File: src/rtl/vga_timing_pkg.sv
// vga_timing_pkg
//   Shared raster-timing constants: default 640x480@60 timing, coordinate
//   width (also used by the clock-digit overlay renderer) and small helpers
//   for deriving line/frame totals and sync pin levels.
package vga_timing_pkg;

    localparam int COORD_W = 11;

    // 640x480@60 from a 50 MHz system clock (25 MHz pixels).
    localparam int   DEF_CLK_DIV  = 2;
    localparam int   DEF_H_ACT    = 640;
    localparam int   DEF_H_FP     = 16;
    localparam int   DEF_H_SYNC   = 96;
    localparam int   DEF_H_BP     = 48;
    localparam int   DEF_V_ACT    = 480;
    localparam int   DEF_V_FP     = 10;
    localparam int   DEF_V_SYNC   = 2;
    localparam int   DEF_V_BP     = 33;
    localparam logic DEF_SYNC_POL = 1'b0;

    function automatic int axis_total(input int act, input int fp,
                                      input int sync_w, input int bp);
        return act + fp + sync_w + bp;
    endfunction

    // Pin level for a sync output: the asserted level is pol, idle is ~pol.
    function automatic logic sync_level(input logic on, input logic pol);
        return on ? pol : ~pol;
    endfunction

endpackage

File: src/rtl/vga_axis_counter.sv
// vga_axis_counter
//   One raster axis (horizontal pixels or vertical lines). Counts 0..TOTAL-1
//   on each step and reports where the count sits inside the axis timing.
//
//   clk      in   system clock
//   rst_n    in   asynchronous active-low reset
//   clr      in   synchronous clear back to 0 (dominates step)
//   step     in   advance by one position
//   cnt      out  current position, 0..TOTAL-1
//   wrap     out  step taken while at TOTAL-1 (combinational)
//   sync_on  out  cnt inside [SYNC_START, SYNC_START+SYNC_LEN-1]
//   act_on   out  cnt < ACT
module vga_axis_counter
    import vga_timing_pkg::*;
#(
    parameter int TOTAL      = 800,
    parameter int SYNC_START = 656,
    parameter int SYNC_LEN   = 96,
    parameter int ACT        = 640
) (
    input  logic               clk,
    input  logic               rst_n,
    input  logic               clr,
    input  logic               step,
    output logic [COORD_W-1:0] cnt,
    output logic               wrap,
    output logic               sync_on,
    output logic               act_on
);

    localparam logic [COORD_W-1:0] LAST    = COORD_W'(TOTAL - 1);
    localparam logic [COORD_W-1:0] SYNC_LO = COORD_W'(SYNC_START);
    localparam logic [COORD_W-1:0] SYNC_HI = COORD_W'(SYNC_START + SYNC_LEN - 1);
    localparam logic [COORD_W-1:0] ACT_LIM = COORD_W'(ACT);

    logic at_last;

    assign at_last = (cnt == LAST);

    always_ff @(posedge clk or negedge rst_n) begin
        if (!rst_n) begin
            cnt <= '0;
        end else if (clr) begin
            cnt <= '0;
        end else if (step) begin
            cnt <= at_last ? '0 : cnt + COORD_W'(1);
        end
    end

    assign wrap    = step && at_last;
    assign sync_on = (cnt >= SYNC_LO) && (cnt <= SYNC_HI);
    assign act_on  = (cnt < ACT_LIM);

endmodule

File: src/rtl/vga_timing_gen.sv
// vga_timing_gen
//   VGA raster timing generator. A fixed integer divider turns the system
//   clock into a pixel tick; two axis counters track column and line. Every
//   output is taken from one register stage fed by the same counter state,
//   so coordinates, syncs and active always describe the same pixel and lag
//   the counters by one clk.
//
//   clk          in   system clock, rising edge
//   rst_n        in   asynchronous active-low reset
//   en           in   run enable; low holds everything in the reset state
//   h_sinc       out  horizontal sync (level SYNC_POL while asserted)
//   v_sinc       out  vertical sync (level SYNC_POL while asserted)
//   active       out  pixel inside the visible area
//   px_x, px_y   out  current column / line
//   pix_tick     out  one-clk strobe per pixel period (last clk of the pixel)
//   line_start   out  pix_tick of column 0
//   frame_start  out  pix_tick of column 0, line 0
module vga_timing_gen
    import vga_timing_pkg::*;
#(
    parameter int   CLK_DIV  = DEF_CLK_DIV,
    parameter int   H_ACT    = DEF_H_ACT,
    parameter int   H_FP     = DEF_H_FP,
    parameter int   H_SYNC   = DEF_H_SYNC,
    parameter int   H_BP     = DEF_H_BP,
    parameter int   V_ACT    = DEF_V_ACT,
    parameter int   V_FP     = DEF_V_FP,
    parameter int   V_SYNC   = DEF_V_SYNC,
    parameter int   V_BP     = DEF_V_BP,
    parameter logic SYNC_POL = DEF_SYNC_POL
) (
    input  logic               clk,
    input  logic               rst_n,
    input  logic               en,
    output logic               h_sinc,
    output logic               v_sinc,
    output logic               active,
    output logic [COORD_W-1:0] px_x,
    output logic [COORD_W-1:0] px_y,
    output logic               pix_tick,
    output logic               line_start,
    output logic               frame_start
);

    localparam int H_TOT = axis_total(H_ACT, H_FP, H_SYNC, H_BP);
    localparam int V_TOT = axis_total(V_ACT, V_FP, V_SYNC, V_BP);

    // Keep the divider at least one bit wide so CLK_DIV==1 still elaborates;
    // in that case div_cnt stays at 0 and tick follows en.
    localparam int                DIV_W    = (CLK_DIV > 1) ? $clog2(CLK_DIV) : 1;
    localparam logic [DIV_W-1:0]  DIV_LAST = DIV_W'(CLK_DIV - 1);

    logic [DIV_W-1:0]   div_cnt;
    logic               tick;

    logic [COORD_W-1:0] h_cnt;
    logic               h_wrap;
    logic               h_sync_on;
    logic               h_act_on;

    logic [COORD_W-1:0] v_cnt;
    logic               v_wrap;
    logic               v_sync_on;
    logic               v_act_on;

    // Set while the next tick is pixel (0,0): after reset/disable and after
    // the last pixel of a frame.
    logic               frame_head;

    assign tick = en && (div_cnt == DIV_LAST);

    always_ff @(posedge clk or negedge rst_n) begin
        if (!rst_n) begin
            div_cnt <= '0;
        end else if (!en || tick) begin
            div_cnt <= '0;
        end else begin
            div_cnt <= div_cnt + DIV_W'(1);
        end
    end

    vga_axis_counter #(
        .TOTAL      (H_TOT),
        .SYNC_START (H_ACT + H_FP),
        .SYNC_LEN   (H_SYNC),
        .ACT        (H_ACT)
    ) u_h_axis (
        .clk     (clk),
        .rst_n   (rst_n),
        .clr     (!en),
        .step    (tick),
        .cnt     (h_cnt),
        .wrap    (h_wrap),
        .sync_on (h_sync_on),
        .act_on  (h_act_on)
    );

    vga_axis_counter #(
        .TOTAL      (V_TOT),
        .SYNC_START (V_ACT + V_FP),
        .SYNC_LEN   (V_SYNC),
        .ACT        (V_ACT)
    ) u_v_axis (
        .clk     (clk),
        .rst_n   (rst_n),
        .clr     (!en),
        .step    (h_wrap),
        .cnt     (v_cnt),
        .wrap    (v_wrap),
        .sync_on (v_sync_on),
        .act_on  (v_act_on)
    );

    always_ff @(posedge clk or negedge rst_n) begin
        if (!rst_n) begin
            frame_head <= 1'b1;
        end else if (!en || v_wrap) begin
            frame_head <= 1'b1;
        end else if (tick) begin
            frame_head <= 1'b0;
        end
    end

    // Output stage: sampled from the pre-increment counter state, so every
    // field refers to the pixel the counters hold during this clk.
    always_ff @(posedge clk or negedge rst_n) begin
        if (!rst_n) begin
            h_sinc      <= ~SYNC_POL;
            v_sinc      <= ~SYNC_POL;
            active      <= 1'b0;
            px_x        <= '0;
            px_y        <= '0;
            pix_tick    <= 1'b0;
            line_start  <= 1'b0;
            frame_start <= 1'b0;
        end else if (!en) begin
            h_sinc      <= ~SYNC_POL;
            v_sinc      <= ~SYNC_POL;
            active      <= 1'b0;
            px_x        <= '0;
            px_y        <= '0;
            pix_tick    <= 1'b0;
            line_start  <= 1'b0;
            frame_start <= 1'b0;
        end else begin
            h_sinc      <= sync_level(h_sync_on, SYNC_POL);
            v_sinc      <= sync_level(v_sync_on, SYNC_POL);
            active      <= h_act_on && v_act_on;
            px_x        <= h_cnt;
            px_y        <= v_cnt;
            pix_tick    <= tick;
            line_start  <= tick && (h_cnt == '0);
            frame_start <= tick && frame_head;
        end
    end

endmodule
File: config.mk
export PLATFORM = asap7
export DESIGN_NAME = vga_timing_gen
export DESIGN_NICKNAME = d
export VERILOG_FILES = /design/src/rtl/vga_timing_pkg.sv /design/src/rtl/vga_axis_counter.sv /design/src/rtl/vga_timing_gen.sv
export SDC_FILE = /design/constraint.sdc
export NUM_CORES = 1
export LEC_CHECK = 0
export BUFFER_PORTS_ARGS = -buffer_cell BUFx4_ASAP7_75t_R
export CORE_MARGIN = 1.5
export CORE_UTILIZATION = 48
export CORNER = BC
export CTS_BUF_LIST = BUFx8_ASAP7_75t_R BUFx16f_ASAP7_75t_R
export CTS_CLUSTER_DIAMETER = 20
export DETAILED_ROUTE_END_ITERATION = 10
export PLACE_DENSITY = 0.69
export SLEW_MARGIN = 20
export SYNTH_ARGS = -nofsm -noshare
export SYNTH_HDL_FRONTEND = slang
export SYNTH_SLANG_ARGS = --single-unit
File: constraint.sdc
# times in ps, capacitances in fF
create_clock -name clk -period 265 [get_ports clk]
set_clock_uncertainty 15 [all_clocks]
set_input_delay 39.75 -clock clk [delete_from_list [all_inputs] [get_ports clk]]
set_output_delay 39.75 -clock clk [all_outputs]
set_load 10 [all_outputs]
File: asap7_excerpts/config.mk
# Some lines of asap7/config.mk
# A value set with ?= is a default, which the design's own settings replace.
export DONT_USE_CELLS          = *x1p*_ASAP7* *xp*_ASAP7*
export DONT_USE_CELLS          += SDF* ICG*
export IO_PLACER_H             ?= M4
export IO_PLACER_V             ?= M5
export MIN_ROUTING_LAYER       ?= M2
export MIN_CLK_ROUTING_LAYER   ?= M4
export MAX_ROUTING_LAYER       ?= M7
File: asap7_excerpts/tech.lef
# Some lines of asap7/lef/asap7_tech_1x_201209.lef
LAYER M2
  TYPE ROUTING ;
  DIRECTION HORIZONTAL ;
  WIDTH 0.018 ;
  PITCH 0.045 0.036 ;
END M2
LAYER M3
  TYPE ROUTING ;
  DIRECTION VERTICAL ;
  PITCH 0.036 ;
  WIDTH 0.018 ;
END M3
LAYER M4
  TYPE ROUTING ;
  DIRECTION HORIZONTAL ;
  PITCH 0.048 ;
  WIDTH 0.024 ;
END M4
LAYER M5
  TYPE ROUTING ;
  DIRECTION VERTICAL ;
  PITCH 0.048 ;
  WIDTH 0.024 ;
END M5
LAYER M6
  TYPE ROUTING ;
  DIRECTION HORIZONTAL ;
  PITCH 0.064 ;
  WIDTH 0.032 ;
END M6
LAYER M7
  TYPE ROUTING ;
  DIRECTION VERTICAL ;
  PITCH 0.064 ;
  WIDTH 0.032 ;
  TYPE ROUTING ;
  DIRECTION VERTICAL ;
END M7
# Some lines of asap7/lef/asap7sc7p5t_28_R_1x_220121a.lef
SITE asap7sc7p5t
  CLASS CORE ;
  SIZE 0.054 BY 0.270 ;
END asap7sc7p5t
File: asap7_excerpts/setRC.tcl
# Some lines of asap7/setRC.tcl
# Resistance in kohm and capacitance in fF, per um of wire. Final timing uses extracted values instead.
set_layer_rc -layer M2 -resistance 4.62311E-02 -capacitance 1.84542E-01
set_layer_rc -layer M3 -resistance 3.63251E-02 -capacitance 1.53955E-01
set_layer_rc -layer M4 -resistance 2.03083E-02 -capacitance 1.89434E-01
set_layer_rc -layer M5 -resistance 1.93005E-02 -capacitance 1.71593E-01
set_layer_rc -layer M6 -resistance 1.18619E-02 -capacitance 1.76146E-01
set_layer_rc -layer M7 -resistance 1.25311E-02 -capacitance 1.47030E-01
set_wire_rc -signal -resistance 3.23151E-02 -capacitance 1.73323E-01
set_wire_rc -clock -resistance 5.13971E-02 -capacitance 1.44549E-01
File: asap7_excerpts/cells.lib
/* Parts of the Liberty data used for synthesis and timing (excerpt, values as in the source).
   Cells: for some kinds of gate, the type with the most instances after synthesis (run 1). It also
   covers part of the worst setup path after synthesis (run 1). Delay tables are given for some arcs
   of that path. Further tables are examples, with their first few index points only. All files have
   the units and conditions of the first. Other cells, attributes and tables are omitted. */
/* asap7/lib/NLDM/asap7sc7p5t_INVBUF_RVT_FF_nldm_220122.lib.gz */
library (asap7sc7p5t_INVBUF_RVT_FF_nldm_211120) {
  delay_model : table_lookup;
  capacitive_load_unit (1,ff);
  leakage_power_unit : "1pW";
  time_unit : "1ps";
  voltage_unit : "1V";
  nom_temperature : 0;
  nom_voltage : 0.77;
  operating_conditions (PVT_0P77V_0C) {
    process : 1;
    temperature : 0;
    voltage : 0.77;
  }
  cell (INVx1_ASAP7_75t_R) {
    area : 0.04374;
    leakage_power () {
      value : 32.6162;
    }
    pin (Y) {
      direction : output;
      function : "!A";
      max_capacitance : 46.08;
    }
    pin (A) {
      direction : input;
      capacitance : 0.683716;
    }
  }
}
/* asap7/lib/NLDM/asap7sc7p5t_SIMPLE_RVT_FF_nldm_211120.lib.gz */
library (asap7sc7p5t_SIMPLE_RVT_FF_nldm_250407) {
  lu_table_template (delay_template_7x7) {
    variable_1 : input_net_transition;
    variable_2 : total_output_net_capacitance;
  }
  power_lut_template (power_template_7x7) {
    variable_1 : input_transition_time;
    variable_2 : total_output_net_capacitance;
  }
  cell (AND2x2_ASAP7_75t_R) {
    area : 0.08748;
    cell_leakage_power : 91.3895;
    leakage_power () {
      value : 91.3895;
    }
    pin (Y) {
      direction : output;
      function : "(A * B)";
      max_capacitance : 92.16;
      internal_power () {
        related_pin : "B";
        rise_power (power_template_7x7) {
          index_1 ("5, 10, 20");
          index_2 ("1.44, 2.88");
          values ( \
            "0.577474, 0.596758", \
            "0.568742, 0.585598", \
            "0.557753, 0.568179" \
          );
        }
      }
    }
    pin (A) {
      direction : input;
      capacitance : 0.565527;
    }
    pin (B) {
      direction : input;
      capacitance : 0.577011;
    }
  }
  cell (OR5x1_ASAP7_75t_R) {
    area : 0.11664;
    pin (Y) {
      direction : output;
      function : "(A) + (B) + (C) + (D) + (E)";
      max_capacitance : 46.08;
      timing () {
        related_pin : "E";
        timing_sense : positive_unate;
        timing_type : combinational;
        cell_fall (delay_template_7x7) {
          index_1 ("5, 10, 20, 40, 80, 160, 320");
          index_2 ("0.72, 1.44, 2.88, 5.76, 11.52, 23.04, 46.08");
          values ( \
            "31.5083, 34.6834, 39.835, 48.3359, 63.0679, 90.3514, 143.77", \
            "32.3439, 35.5111, 40.6736, 49.1681, 63.9006, 91.1815, 144.6", \
            "33.7983, 36.968, 42.1233, 50.6051, 65.3382, 92.6386, 146.06", \
            "36.176, 39.3605, 44.5211, 53.0345, 67.7755, 95.0875, 148.482", \
            "39.1863, 42.4702, 47.7857, 56.4203, 71.3412, 98.781, 152.188", \
            "43.464, 46.8916, 52.3713, 61.2829, 76.4368, 104.05, 157.606", \
            "50.9656, 54.6716, 60.5459, 69.905, 85.5438, 113.487, 167.243" \
          );
        }
      }
    }
    pin (A) {
      direction : input;
      capacitance : 0.56734;
    }
    pin (B) {
      direction : input;
      capacitance : 0.522478;
    }
    pin (C) {
      direction : input;
      capacitance : 0.520474;
    }
    pin (D) {
      direction : input;
      capacitance : 0.52088;
    }
    pin (E) {
      direction : input;
      capacitance : 0.561649;
    }
  }
}
/* asap7/lib/NLDM/asap7sc7p5t_SEQ_RVT_FF_nldm_220123.lib */
library (asap7sc7p5t_SEQ_RVT_FF_nldm_220123) {
  lu_table_template (delay_template_7x7) {
    variable_1 : input_net_transition;
    variable_2 : total_output_net_capacitance;
  }
  power_lut_template (passive_power_template_7x1) {
    variable_1 : input_transition_time;
  }
  cell (DFFASRHQNx1_ASAP7_75t_R) {
    area : 0.37908;
    leakage_power () {
      value : 190.671;
    }
    pin (QN) {
      direction : output;
      function : "IQN";
      max_capacitance : 46.08;
      timing () {
        related_pin : "CLK";
        timing_sense : non_unate;
        timing_type : rising_edge;
        cell_fall (delay_template_7x7) {
          index_1 ("5, 10, 20, 40, 80, 160, 320");
          index_2 ("0.72, 1.44, 2.88, 5.76, 11.52, 23.04, 46.08");
          values ( \
            "36.5224, 40.4407, 46.7566, 56.3899, 71.9257, 99.6584, 153.253", \
            "38.0546, 41.9779, 48.2945, 57.9249, 73.4601, 101.169, 154.744", \
            "40.8568, 44.7739, 51.0991, 60.73, 76.2625, 103.966, 157.508", \
            "45.0069, 48.9207, 55.2367, 64.8754, 80.4174, 108.155, 161.747", \
            "50.5199, 54.4289, 60.7485, 70.3828, 85.9414, 113.695, 167.257", \
            "57.7569, 61.6462, 67.9493, 77.5765, 93.1119, 120.851, 174.49", \
            "66.8251, 70.6945, 76.9778, 86.5942, 102.135, 129.85, 183.41" \
          );
        }
      }
    }
    pin (CLK) {
      direction : input;
      capacitance : 0.503152;
      internal_power () {
        when : "(!D * !RESETN * !SETN * !QN)";
        rise_power (passive_power_template_7x1) {
          index_1 ("5, 10");
          values ( \
            "0.3345, 0.32966" \
          );
        }
      }
    }
    pin (D) {
      direction : input;
      capacitance : 0.623429;
    }
    pin (RESETN) {
      direction : input;
      capacitance : 0.802909;
    }
    pin (SETN) {
      direction : input;
      capacitance : 1.16446;
    }
    ff (IQN,IQNN) {
      clear : "!SETN";
      clocked_on : "CLK";
      next_state : "!D";
      preset : "!RESETN";
    }
  }
}
Word-level counts from Yosys, hierarchy flattened
Index checks and enable logic that the tools add are counted.

$add $sub $neg: 3. $lt $le $gt $ge: 6. Equality and inequality tests: 4. Muxes and demuxes: 19. Reductions and logical operators: 13.

Operators with widths (count): $mux W11 (8); $add A11 B1 Y11 const B (2); $eq A11 B10 Y1 const B (2); $ge A11 B10 Y1 const B (1); $ge A11 B9 Y1 const B (1); $le A11 B10 Y1 const B (1); $le A11 B9 Y1 const B (1); $logic_not A11 Y1 (1); $lt A11 B10 Y1 const B (1); $lt A11 B9 Y1 const B (1); $mux W1 (11); $logic_and A1 B1 Y1 (8); $ne A2 B1 Y1 const B (2); $logic_or A1 B1 Y1 (2); $reduce_bool A2 Y1 (1); $add A1 B1 Y1 const B (1); $logic_not A1 Y1 (1).

Register bits: 52. Bits of input ports: 3. Output and inout bits: 28. Logic and storage cells: 57.

Longest topological paths before layout
Gate-level depths: netlist (run 1).

Word-level depth: 5. Mapped depth: 6. Mapped depth without buffers: 5.

Cells and area by module
Synthesis (run 1) repeated with hierarchy kept, for this count alone.

Cell total of the unflattened synthesis: 244. Area, all modules: 35.575 um^2.

Modules (own cells, without submodules): vga_timing_gen (times used 1, cells each 101, area an instance 16.140 um^2); vga_axis_counter (u_v_axis) (times used 1, cells each 73, area an instance 9.798 um^2); vga_axis_counter (u_h_axis) (times used 1, cells each 70, area an instance 9.637 um^2).

Worst setup path before layout (run 1)
OpenSTA, ideal clock, no wires.

Path kind: flip-flop to flip-flop. Start point: reg div_cnt. End point: reg u_v_axis.cnt[8]. Arrival time: 216.0 ps. Setup slack: 19.4 ps. Cell stages (with the launch flop): 7. Path buffers: 1. Period minus slack after synthesis: 245.6 ps. Cells stage by stage: DFFASRHQNx1 -> OR5x1 -> OR5x1 -> BUFx3 -> OR5x1 -> XNOR2x1 -> AND2x4.

Cells in the longest elaborated chain, start to end: 3.

Ends and longest elaborated chain: from (decl) (line vga_timing_gen.sv:53) `logic [DIV_W-1:0] div_cnt;`; from (signal assigned) (line vga_timing_gen.sv:78) `div_cnt <= div_cnt + DIV_W'(1);`; $logic_and A1 B1 Y1 (line vga_timing_gen.sv:70) `assign tick = en && (div_cnt == DIV_LAST);`; $logic_and A1 B1 Y1 (line vga_axis_counter.sv:50) `assign wrap = step && at_last;`; $ne A2 B1 Y1 (no source line); to (signal assigned) (line vga_axis_counter.sv:46) `cnt <= at_last ? '0 : cnt + COORD_W'(1);`; to (decl) (line vga_axis_counter.sv:25) `output logic [COORD_W-1:0] cnt,`.

Every way passes these cells. A chain may end at the register's enable or synchronous reset.

Worst setup path in the final report (run 1)
Start point: reg u_h_axis.cnt[1]. End point: reg u_v_axis.cnt[8].

Cells in the longest elaborated chain, start to end: 3.

Ends and longest elaborated chain: from (decl) (line vga_axis_counter.sv:25); from (signal assigned) (line vga_axis_counter.sv:46); $eq A11 B10 Y1 (line vga_axis_counter.sv:38) `assign at_last = (cnt == LAST);`; $logic_and A1 B1 Y1 (line vga_axis_counter.sv:50); $ne A2 B1 Y1 (no source line).

Every way passes these cells.

Use of the excerpt's cells after synthesis (run 1)
Instances and area: DFFASRHQNx1 (count 52, area of all instances 19.712 um^2); INVx1 (count 51, area of all instances 2.231 um^2); AND2x2 (count 28, area of all instances 2.449 um^2); OR5x1 (count 5, area of all instances 0.583 um^2); types not in the excerpt (21) (count 94, area of all instances 9.623 um^2); total (count 230, area of all instances 34.598 um^2).

Slew, load and delay along the worst setup path after synthesis (run 1)
OpenSTA, ideal clock, no wires.

Path kind: flip-flop to flip-flop. Clock arrival at the launching flip-flop: 0.0 ps.

Arcs: DFFASRHQNx1 (arc CLK to QN, transitions rise to fall, input slew 0.0 ps, load 4.52 fF, arc delay 50.7 ps); OR5x1 (arc D to Y, transitions fall to fall, input slew 34.6 ps, load 3.91 fF, arc delay 47.0 ps); OR5x1 (arc E to Y, transitions fall to fall, input slew 27.7 ps, load 0.69 fF, arc delay 34.6 ps); BUFx3 (arc A to Y, transitions fall to fall, input slew 11.4 ps, load 5.75 fF, arc delay 18.5 ps); OR5x1 (arc D to Y, transitions fall to fall, input slew 12.8 ps, load 2.30 fF, arc delay 38.7 ps); XNOR2x1 (arc B to Y, transitions fall to rise, input slew 20.0 ps, load 1.09 fF, arc delay 11.6 ps); AND2x4 (arc B to Y, transitions rise to rise, input slew 15.1 ps, load 0.62 fF, arc delay 14.9 ps).

Arrival time: 216.0 ps. Data required time: 235.5 ps. Setup slack: 19.4 ps.

==> summary.md, run 1 <==
| Metric | Value |
|---|---|
| Highest clock rate | `about 4100 MHz` |
| Pwr per Cell Area | `9720 nW/um^2` |
| Register area | `19.71 sq um` |
| Post-CTS sizing | `0` |
| LEAKAGE | `0.02058 uW` |
| Chip height | `~11 um` |
| Row cnt | `30` |
| WS Path Type | `reg2reg` |
| Final layout net count | `about 320` |
| Clk Latency, worst-skew pair | `approximately 38 ps` |
| Dpl hpwl | `roughly 410 um` |
| Top-count cell post-synth | `DFFASRHQNx1` |
| Total number of vias | `roughly 2200` |
| Delay-heaviest family, CP | `simple AND/OR/NAND/NOR gates` |
| Global routing usage on M2 | `12.69%` |
| Total power draw | `417.3 uW` |
| GPL Wtd Cong | `0.5330` |
| # H-tree levels | `2` |
| Core Region | `68.23 sq um` |
| TritonCTS clock tree | `done` |
| Synthesized instance count | `230` |
| Post-Place Cells | `373` |
| Netlist cell types | `25` |
| Setup bufs post-CTS | `0` |
| YS warnings | `1` |
| Seq cells post-synth | `52` |
| Routed Antenna Nets | `0` |
| Max cap viols | `0` |
| Filler cells | `roughly 360` |
| GR peak layer | `M2` |
| Post-synthesis sequential area ratio | `around 57%` |
| Die span in x | `about 11 um` |
| DR vias/cell | `roughly 5.7` |
| Main area contributors after synthesis | `DFFASRHQNx1 (57%), AND2x2 (7.1%), INVx1 (6.4%)` |
| Root Buffer Master | `BUFx8` |
| GRT Residual Overflow | `0` |
| Wire length per cell | `1.459 um` |
| Crit-path most repeated cell | `OR5x1` |
| Final Hold Slack | `around 0.6 ps` |
| Longest Clk Path Bufs | `2` |
| Slew margin rel. | `just under 70%` |
| Mapped cell area | `34.60 sq um` |
| CTS Buf Count | `5` |
| Fin crit share | `between 90% and 100%` |
| Arr. time, crit path | `approximately 250 ps` |
| Ports | `31` |
| Startpoint types | `flip-flop` |
| Post-CTS Hold Fix Bufs | `0` |
| Clk sink count | `52` |
| Clk pin slew, worst setup/hold paths | `between 10 and 15 ps` |
| CP required | `between 200 and 300 ps` |
| Top cells by count, synth | `DFFASRHQNx1 (52), INVx1 (51), AND2x2 (28), AND3x1 (14), NOR2x1 (10)` |
| RSZ-0062 raised after global routing | `false` |
| Critical path capture point type | `flip-flop` |
| DR iter-0 viols | `between 70 and 80` |
| Worst path slowest cell | `OR5x1` |
| Pin count of the biggest net entering global routing | `53` |
| Drt first pass iters | `2` |
| Synth top area share | `roughly 57%` |
| Fraction of registers with async set/reset | `100.0%` |
| Area of the multi-input gates | `about 12 sq um` |
| First-pass GRT wire length | `931 um` |
| CP Buf/Inv Count | `0` |
| Post-synth top area cell | `DFFASRHQNx1` |
| IO Port Bufs | `30` |
| Syn Area/Cell | `approximately 0.15 sq um` |
| Util after Layout | `62.93%` |
| Synth Flop Type | `DFFASRHQNx1` |
| Vias in the first global route | `approximately 2000` |
| Outcome | `completed` |
| Final Instance Count excl. Fillers | `roughly 380` |
| CP peak stage delay | `~54 ps` |
| Initial Util | `between 50% and 60%` |
| Final worst path period need | `roughly 240 ps` |
| Tot GR Track Use | `around 5.3%` |
| Tightest Pin Transition | `~100 ps` |
| Grt M4 use | `slightly below 2%` |
| WL final | `556 um` |
| Final hold vios | `0` |
| # DRC | `0` |
| Full die area | `about 130 sq um` |
| Layout area overhead | `24.11%` |
| Setup TNS | `0 ps` |
| Hold Path Class | `in2async` |
| Diodes inserted | `0` |
| Peak supply drop | `just under 3 mV` |
| # setup viols final | `0` |
| CP cell instances | `OR5x1, OR5x1, OR5x1, XNOR2x1, AND2x4` |
| Global Route M3 Usage | `10.01%` |
| Crit-path max FO | `8` |
| Slew Limit Fails | `0` |
| Fraction of layout cells with a size suffix above 1 | `28.97%` |
==> final cells by class <==
type                            count  area share [%]
Sequential cell                    52           45.91
Multi-Input combinational cell    120           28.32
Timing Repair Buffer               38           8.761
Tie cell                           52           5.297
Inverter                           51           5.195
Tap cell                           60           4.075
Clock buffer                        5           2.037
Clock inverter                      3          0.4075
==> logic make-up (layout without fill, tap and decap cells) <==
group / count (synthesis) / in the layout / synth area share (%)
and+or+nand+nor: 94 / 94 / 25.12
buffers and inverters: 57 / 97 / 7.754
DFF: 52 / 52 / 56.97
AOI/OAI and AO/OA: 16 / 16 / 5.352
xor gates and xnor gates: 10 / 10 / 4.678
other: 1 / 52 / 0.1264
==> power by group <==
group          switching, uW  internal, uW
clock                   96.3          90.0
combinational           34.9          16.0
sequential              2.88           177
==> metrics by stage <==
stage | setup slack, ps | cell area, sq um
3_3_place_gp | 30.27 | 41.89
4_1_cts | 25.23 | 42.94
6_report | 23.35 | 42.94
3_5_place_dp | 27.63 | 41.89
5_1_grt | 18.01 | 42.94
2_1_floorplan | 19.43 | 36.83
==> state kept, by name, summed over array words and instances, names as in the netlist <==
| signal | cells |
|---|---|
| active | 1 |
| div_cnt | 1 |
| frame_head | 1 |
| frame_start | 1 |
| h_sinc | 1 |
| line_start | 1 |
| pix_tick | 1 |
| px_x | 11 |
| px_y | 11 |
| u_h_axis.cnt | 11 |
| u_v_axis.cnt | 11 |
| v_sinc | 1 |
==> metal layers <==
layer,wire length [um],vias up
M7,0,-
M3,265,109
M1,-,844
M5,13,0
M4,43,20
M2,234,1207
M6,0,0
==> cell usage in the layout (no fill, tap or decap), drive strengths merged <==
cell and instances:
AND2 29, AND3 14, AND4 4, AO21 5, AO31 1, AO32 1, BUF 43, DFFASRHQN 52
INV 54, NAND2 7, NAND3 1, NOR2 10, OA21 3, OAI21 4, OAI22 2, OR2 6
OR3 9, OR4 9, OR5 5, TIEHI 52, XNOR2 9, XOR2 1
==> worst paths after layout <==
check | from | to | slack (ps) | depth (start not counted)
setup / recovery | u_h_axis.cnt[1]$_DFFE_PN0P_ | u_v_axis.cnt[8]$_DFFE_PN0P_ | 23 | 5
hold / removal | rst_n | px_x[5]$_DFF_PN0_ | 0.6 | 1
setup reg to reg | u_h_axis.cnt[1]$_DFFE_PN0P_ | u_v_axis.cnt[8]$_DFFE_PN0P_ | 23 | 5
hold reg to reg | u_v_axis.cnt[9]$_DFFE_PN0P_ | u_v_axis.cnt[9]$_DFFE_PN0P_ | 27 | 1
max in group asynchronous | rst_n | frame_head$_DFFE_PN1P_ | 183 | 1
min in group clk | en | u_h_axis.cnt[6]$_DFFE_PN0P_ | 19 | 2
Power figures use the tool's default switching activity.
==> inputs of run 2 (changes only) <==
Settings changed: ABC_AREA from default to 1.
==> summary.md, run 2 <==
| Metric | Value |
|---|---|
| Die span in x | `11.92 um (+3.7%)` |
| Comb power frac | `12.7% (+0.5 points)` |
| Post-CTS Hold Fix Bufs | `0 (unchanged)` |
| Critical path capture point type | `flip-flop` |
| Dpl hpwl | `463.6 um (+14%)` |
| First-pass GRT wire length | `1.015 mm (+9.0%)` |
| GRT Residual Overflow | `0 (unchanged)` |
| Top cells by count, synth | `DFFASRHQNx1 (52), INVx1 (48), NOR2x1 (39), NAND2x1 (25), AND2x2 (10)` |
| Initial Util | `49.87% (-0.84 points)` |
| Vias in the first global route | `2115 (+7.3%)` |
| Fraction of registers with async set/reset | `100.0% (unchanged)` |
| Slew margin rel. | `68.16% (+0.69 points)` |
| Root Buffer Master | `BUFx8` |
| Tightest Pin Transition | `101.9 ps (-2.211 ps)` |
| Fraction of layout cells with a size suffix above 1 | `22.35% (-6.6 points)` |
| Clk pin slew, worst setup/hold paths | `15 ps (about the same)` |
| Reg-to-Reg End | `u_v_axis.cnt[6]$_DFFE_PN0P_` |
| Setup bufs post-CTS | `0 (unchanged)` |
| Syn Area/Cell | `0.1485 sq um (-1.3%)` |
| Pre-CTS setup slack | `56.96 ps (+29.33 ps)` |
| Routed Antenna Nets | `0 (unchanged)` |
| Final Instance Count excl. Fillers | `404 (+6.0%)` |
| M3 wire len | `289 um (+9.1%)` |
| CP Buf/Inv Count | `1 (+1)` |
| Total number of vias | `2337 (+7.2%)` |
| Post-synth top area cell | `DFFASRHQNx1` |
| YS warnings | `1 (unchanged)` |
| Synth top area share | `51.66% (-5.3 points)` |
| Slew Limit Fails | `0 (unchanged)` |
| Top-count cell post-synth | `DFFASRHQNx1` |
| # H-tree levels | `2 (unchanged)` |
| WS Path Type | `reg2reg` |
| Int Power | `301.2 uW (+6.3%)` |
| Final hold vios | `0 (unchanged)` |
| Outcome | `completed` |
| Main area contributors after synthesis | `DFFASRHQNx1 (52%), NOR2x1 (8.9%), NAND2x1 (5.7%)` |
| Crit-path max FO | `5 (-3)` |
| Full die area | `142.0 sq um (+7.6%)` |
| RSZ-0062 raised after global routing | `false` |
| Pwr per Cell Area | `9674 nW/um^2 (-0.47%)` |
| Fin crit share | `79.44% (-12 points)` |
| FF-to-FF Start | `u_h_axis.cnt[0]$_DFFE_PN0P_` |
| Mapped cell area | `38.16 sq um (+10%)` |
| Post-Place Cells | `396 (+6.2%)` |
| CP cell instances | `NOR2x2, NAND2x2, NOR2x2, INVx1, OAI21x1, NAND2x1, NAND2x1, NOR2x1` |
| Post-synthesis sequential area ratio | `51.66% (-5.3 points)` |
| Seq pwr share | `41.7% (-1.5 points)` |
| DR iter-0 viols | `90 (+27%)` |
| CP Launch Point | `u_h_axis.cnt[0]$_DFFE_PN0P_` |
| Highest clock rate | `4750 MHz (+15%)` |
| Clock power frac | `45.5% (+0.9 points)` |
| Max cap viols | `0 (unchanged)` |
| # DRC | `0 (unchanged)` |
| Arr. time, crit path | `219 ps (-31 ps)` |
| Total power draw | `444.0 uW (+6.4%)` |
| DRT M2 WL | `236 um (+0.85%)` |
| Final layout net count | `342 (+5.9%)` |
| Netlist cell types | `30 (+20%)` |
| Row cnt | `32 (+6.7%)` |
| Util after Layout | `59.98% (-2.9 points)` |
| Worst path slowest cell | `DFFASRHQNx1` |
| Clk Latency, worst-skew pair | `38 ps (about the same)` |
| DR vias/cell | `5.785 (+1.1%)` |
| Final worst path period need | `210.5 ps (-31.14 ps)` |
| Pin count of the biggest net entering global routing | `53 (unchanged)` |
| Sw frac | `32.17% (+0.046 points)` |
| # setup viols final | `0 (unchanged)` |
| Seq cells post-synth | `52 (unchanged)` |
| Core Region | `76.52 sq um (+12%)` |
| Ports | `31 (unchanged)` |
| WL final | `605 um (+8.8%)` |
| Setup TNS | `0 ps (unchanged)` |
| CTS Buf Count | `5 (unchanged)` |
| Chip height | `11.92 um (+3.7%)` |
| Tot GR Track Use | `5.633% (+0.29 points)` |
| Diodes inserted | `0 (unchanged)` |
| Layout area overhead | `20.29%` |
| GPL Wtd Cong | `0.5654 (+6.1%)` |
| TritonCTS clock tree | `done` |
| M4 wire length | `57 um (+33%)` |
| Worst setup margin | `54.49 ps (+31.14 ps)` |
| Delay-heaviest family, CP | `simple AND/OR/NAND/NOR gates` |
| IO Port Bufs | `30 (unchanged)` |
| Synth Flop Type | `DFFASRHQNx1` |
| Longest Clk Path Bufs | `2 (unchanged)` |
| Post-CTS sizing | `0 (unchanged)` |
| Wire length per cell | `1.498 um (+2.6%)` |
| CP peak stage delay | `55 ps (about the same)` |
| Startpoint types | `flip-flop` |
| Clk sink count | `52 (unchanged)` |
| Peak supply drop | `2.953 mV (about the same)` |
| Psw | `142.8 uW (+6.5%)` |
| Synthesized instance count | `257 (+12%)` |
| LEAKAGE | `0.02010 uW (-2.3%)` |
| Number of cells on the worst reg-to-reg path | `8 (+3)` |
| Most frequent cells in the layout | `DFFASRHQNx1 (52), TIEHIx1 (52), INVx1 (49)` |
| Worst R2R Setup Slack | `54 ps (+31 ps)` |
| CP required | `274 ps (about the same)` |
| Drt first pass iters | `2 (unchanged)` |
| Hold Path Class | `in2async` |
[run 2: final cells by class]
type                            instances  area (sq um)
Tap cell                               64         1.866
Clock buffer                            6         1.050
Fill cell                             417         30.62
Inverter                               49         2.202
Tie cell                               52         2.274
Clock inverter                          2        0.1312
Multi-Input combinational cell        145         15.25
Sequential cell                        52         19.71
Timing Repair Buffer                   34         3.412
[run 2: kinds of logic after synthesis]
logic type | Yosys count | share of synthesized area (%)
xor+xnor | 4 | 1.681
compound gates | 34 | 9.820
flops | 52 | 51.66
other cells | 1 | 0.1146
simple gates | 107 | 28.47
buf+inv | 59 | 8.254
[run 2: how the worst max path moves through the flow]
stage                                   to  slack (ps)  depth (start not counted)
5_1_grt        u_v_axis.cnt[6]$_DFFE_PN0P_          47                          8
2_1_floorplan  u_v_axis.cnt[6]$_DFFE_PN0P_          72                          8
4_1_cts        u_v_axis.cnt[6]$_DFFE_PN0P_          55                          8
6_report       u_v_axis.cnt[6]$_DFFE_PN0P_          54                          8
3_5_place_dp   u_v_axis.cnt[6]$_DFFE_PN0P_          57                          6
3_3_place_gp   u_v_axis.cnt[6]$_DFFE_PN0P_          58                          8
[run 2: power by group through the flow]
| stage | Combinational [uW] | Sequential, uW | Clock [uW] |
|---|---|---|---|
| after floorplan | 44.3 | 188 | 0 |
| after global placement | 56.4 | 190 | 0 |
| after detailed placement | 56.6 | 190 | 0 |
| after CTS | 56.7 | 185 | 205 |
| after global routing | 59.9 | 186 | 215 |
| final | 56.5 | 185 | 202 |
[run 2: metal layers]
metal | vias to the layer above | track usage (%) | share of wire, %
M3 | 117 | 10.63 | 48
M2 | 1300 | 13.36 | 39
M6 | 0 | 0 | 0
M7 | - | 0 | 0
M1 | 897 | - | -
M5 | 0 | 1.808 | 3.5
M4 | 23 | 1.842 | 9.4
[run 2: stage by stage]
stage / hold WS, ps / instance area [sq um]
final: 2.074 / 45.90
after global routing: 3.156 / 45.90
after CTS: 3.640 / 45.90
after detailed placement: 29.05 / 44.72
after global placement: 28.77 / 44.72
after floorplan: -1.042 / 40.39
==> inputs of run 3 (changes only) <==
Settings changed: ABC_AREA 1 to 0, PLACE_DENSITY 0.69 to 0.72.
Clock period 265 ps to 175 ps, I/O delays scaled along.
==> summary.md, run 3 (synthesized netlist as in run 1, its figures left out) <==
| Metric | Value |
|---|---|
| Hold Path Class | `in2async` |
| CP peak stage delay | `50 ps (-5 ps)` |
| # setup viols final | `19 (+19)` |
| Setup TNS | `-576.4 ps (-576.4 ps)` |
| Clk pin slew, worst setup/hold paths | `14 ps (about the same)` |
| Clk Latency, worst-skew pair | `38 ps (about the same)` |
| Max cap viols | `0 (unchanged)` |
| WS Path Type | `reg2reg` |
| Diodes inserted | `0 (unchanged)` |
| Drt first pass iters | `3 (+1)` |
| Root Buffer Master | `BUFx8` |
| Ports | `31 (unchanged)` |
| LEAKAGE | `0.02630 uW (+31%)` |
| Placed Area | `44.61 sq um (-0.23%)` |
| Worst setup margin | `-47.99 ps (-102.5 ps)` |
| Core Region | `68.23 sq um (-11%)` |
| DR iter-0 viols | `64 (-29%)` |
| FF-to-FF Start | `div_cnt$_DFF_PN0_` |
| Arr. time, crit path | `231 ps (+12 ps)` |
| Longest Clk Path Bufs | `2 (unchanged)` |
| Tightest Pin Transition | `70.58 ps (-31.30 ps)` |
| M4 wire length | `48 um (-16%)` |
| Layout area overhead | `34.94%` |
| GRT Residual Overflow | `0 (unchanged)` |
| Startpoint types | `flip-flop` |
| Reg-to-Reg End | `u_v_axis.cnt[9]$_DFFE_PN0P_` |
| CTS Buf Count | `5 (unchanged)` |
| RSZ-0062 raised after global routing | `true` |
| Row cnt | `30 (-6.3%)` |
| DR vias/cell | `5.690 (-1.6%)` |
| Delay-heaviest family, CP | `simple AND/OR/NAND/NOR gates` |
| Post-Place Cells | `402 (+1.5%)` |
| Clk sink count | `52 (unchanged)` |
| Worst path slowest cell | `OR5x2` |
| Slew Limit Fails | `0 (unchanged)` |
| Total power draw | `665.3 uW (+50%)` |
| Tot GR Track Use | `5.795% (+0.16 points)` |
| IO Port Bufs | `30 (unchanged)` |
| # H-tree levels | `2 (unchanged)` |
| Vias in the first global route | `2105 (-0.47%)` |
| Highest clock rate | `4484 MHz (-5.6%)` |
| Peak supply drop | `5.301 mV (+80%)` |
| CP cell instances | `OR5x1, OR5x2, AND2x2, OR5x1, OAI21x1` |
| Outcome | `finished with violations` |
| Initial Util | `50.70% (+0.84 points)` |
| Final hold vios | `0 (unchanged)` |
| # DRC | `0 (unchanged)` |
| Pin count of the biggest net entering global routing | `24 (-55%)` |
| Chip height | `11.49 um (-3.6%)` |
| M3 wire len | `307 um (+6.2%)` |
| Crit-path max FO | `7 (+2)` |
| GPL Wtd Cong | `0.5270 (-6.8%)` |
| Die span in x | `11.49 um (-3.6%)` |
| Post-route cell area | `46.69 sq um (+1.7%)` |
| Wire length per cell | `1.460 um (-2.5%)` |
| Crit-path most repeated cell | `OR5x1` |
| DRT M2 WL | `238 um (+0.85%)` |
| WL final | `613 um (+1.3%)` |
| Final Instance Count excl. Fillers | `420 (+4.0%)` |
| Fraction of layout cells with a size suffix above 1 | `37.50% (+15 points)` |
| Final worst path period need | `223.0 ps (+12.48 ps)` |
| TritonCTS clock tree | `done` |
| Slew margin rel. | `77.94% (+9.8 points)` |
| Failing checks | `negative setup slack` |
| Worst R2R Setup Slack | `-48 ps (-102 ps)` |
| Pwr per Cell Area | `14250 nW/um^2 (+47%)` |
| CP required | `183 ps (-90 ps)` |
| Full die area | `132.0 sq um (-7.0%)` |
| CP Buf/Inv Count | `0 (-1)` |
| Number of cells on the worst reg-to-reg path | `5 (-3)` |
| Critical path capture point type | `flip-flop` |
| Fin crit share | `127.4% (+48 points)` |
| Routed Antenna Nets | `0 (unchanged)` |
| Total number of vias | `2390 (+2.3%)` |
| Most frequent cells in the layout | `INVx1 (52), DFFASRHQNx1 (52), TIEHIx1 (52)` |
| First-pass GRT wire length | `1.007 mm (-0.79%)` |
| Final layout net count | `362 (+5.8%)` |
| Filler cells | `355 (-15%)` |
| Dpl hpwl | `463.4 um (about the same)` |
run 3: cell count changes in the layout (fill, tap and decap cells not counted), moves of 9 or more:
cell     before  now
NOR2x1       39   10
OR3x1         0    9
BUFx3         4   40
AND2x2       10   28
NAND2x1      25    6
AND3x1        5   14
run 3: power breakdown:
group / internal, uW / switching (uW)
Sequential: 269 / 2.90
Combinational: 30.4 / 56.6
Clock: 160 / 146
run 3: cell type report:
cell class	count	area, sq um	share of cell area, %
inverters	51	2.231	4.778
clock buffers	6	1.050	2.249
repair buffers	77	7.290	15.62
well taps	60	1.750	3.748
flip-flops and latches	52	19.71	42.22
tie cells	52	2.274	4.872
clock inverters	2	0.1312	0.2811
multi-input cells	120	12.25	26.23
run 3: worst reg2reg max path, delay by kind of cell, from the launching register on:
kind / cells / stage delay (ps)
flops: 1 / 44
compound gates: 1 / 7
simple gates: 4 / 144
run 3: worst max path at each step:
stage,start,end,depth (start not counted)
3_3_place_gp,u_h_axis.cnt[0]$_DFFE_PN0P_,u_v_axis.cnt[8]$_DFFE_PN0P_,5
4_1_cts,div_cnt$_DFF_PN0_,u_v_axis.cnt[9]$_DFFE_PN0P_,5
3_5_place_dp,u_h_axis.cnt[1]$_DFFE_PN0P_,u_v_axis.cnt[8]$_DFFE_PN0P_,5
2_1_floorplan,u_h_axis.cnt[3]$_DFFE_PN0P_,u_v_axis.cnt[8]$_DFFE_PN0P_,6
6_report,div_cnt$_DFF_PN0_,u_v_axis.cnt[9]$_DFFE_PN0P_,5
5_1_grt,div_cnt$_DFF_PN0_,u_v_axis.cnt[8]$_DFFE_PN0P_,5
run 3: what timing repair did:
item	CTS	global route
endpoints found under the setup margin	17	19
pin swaps	13	4
resized for setup	2	1
endpoints found under the hold margin	37	0
setup buffers	6	4
hold buffers	4	0
run 3: per-layer routing:
metal  global-route usage (%)  part of all wire, %
M7                          0                    0
M4                     0.9863                  7.8
M2                      13.42                   39
M6                          0                    0
M5                      2.035                  3.1
M3                      11.82                   50
run 3: through the flow:
step / setup WS (ps) / hold slack [ps] / util [%]
after floorplan: -63.65 / -14.54 / -
after global placement: -46.90 / 24.63 / 65.38
after detailed placement: -48.03 / 24.87 / 65.38
after CTS: -45.45 / 1.392 / 68.12
after global routing: -50.01 / 2.251 / 68.42
final: -47.99 / 2.800 / 68.42
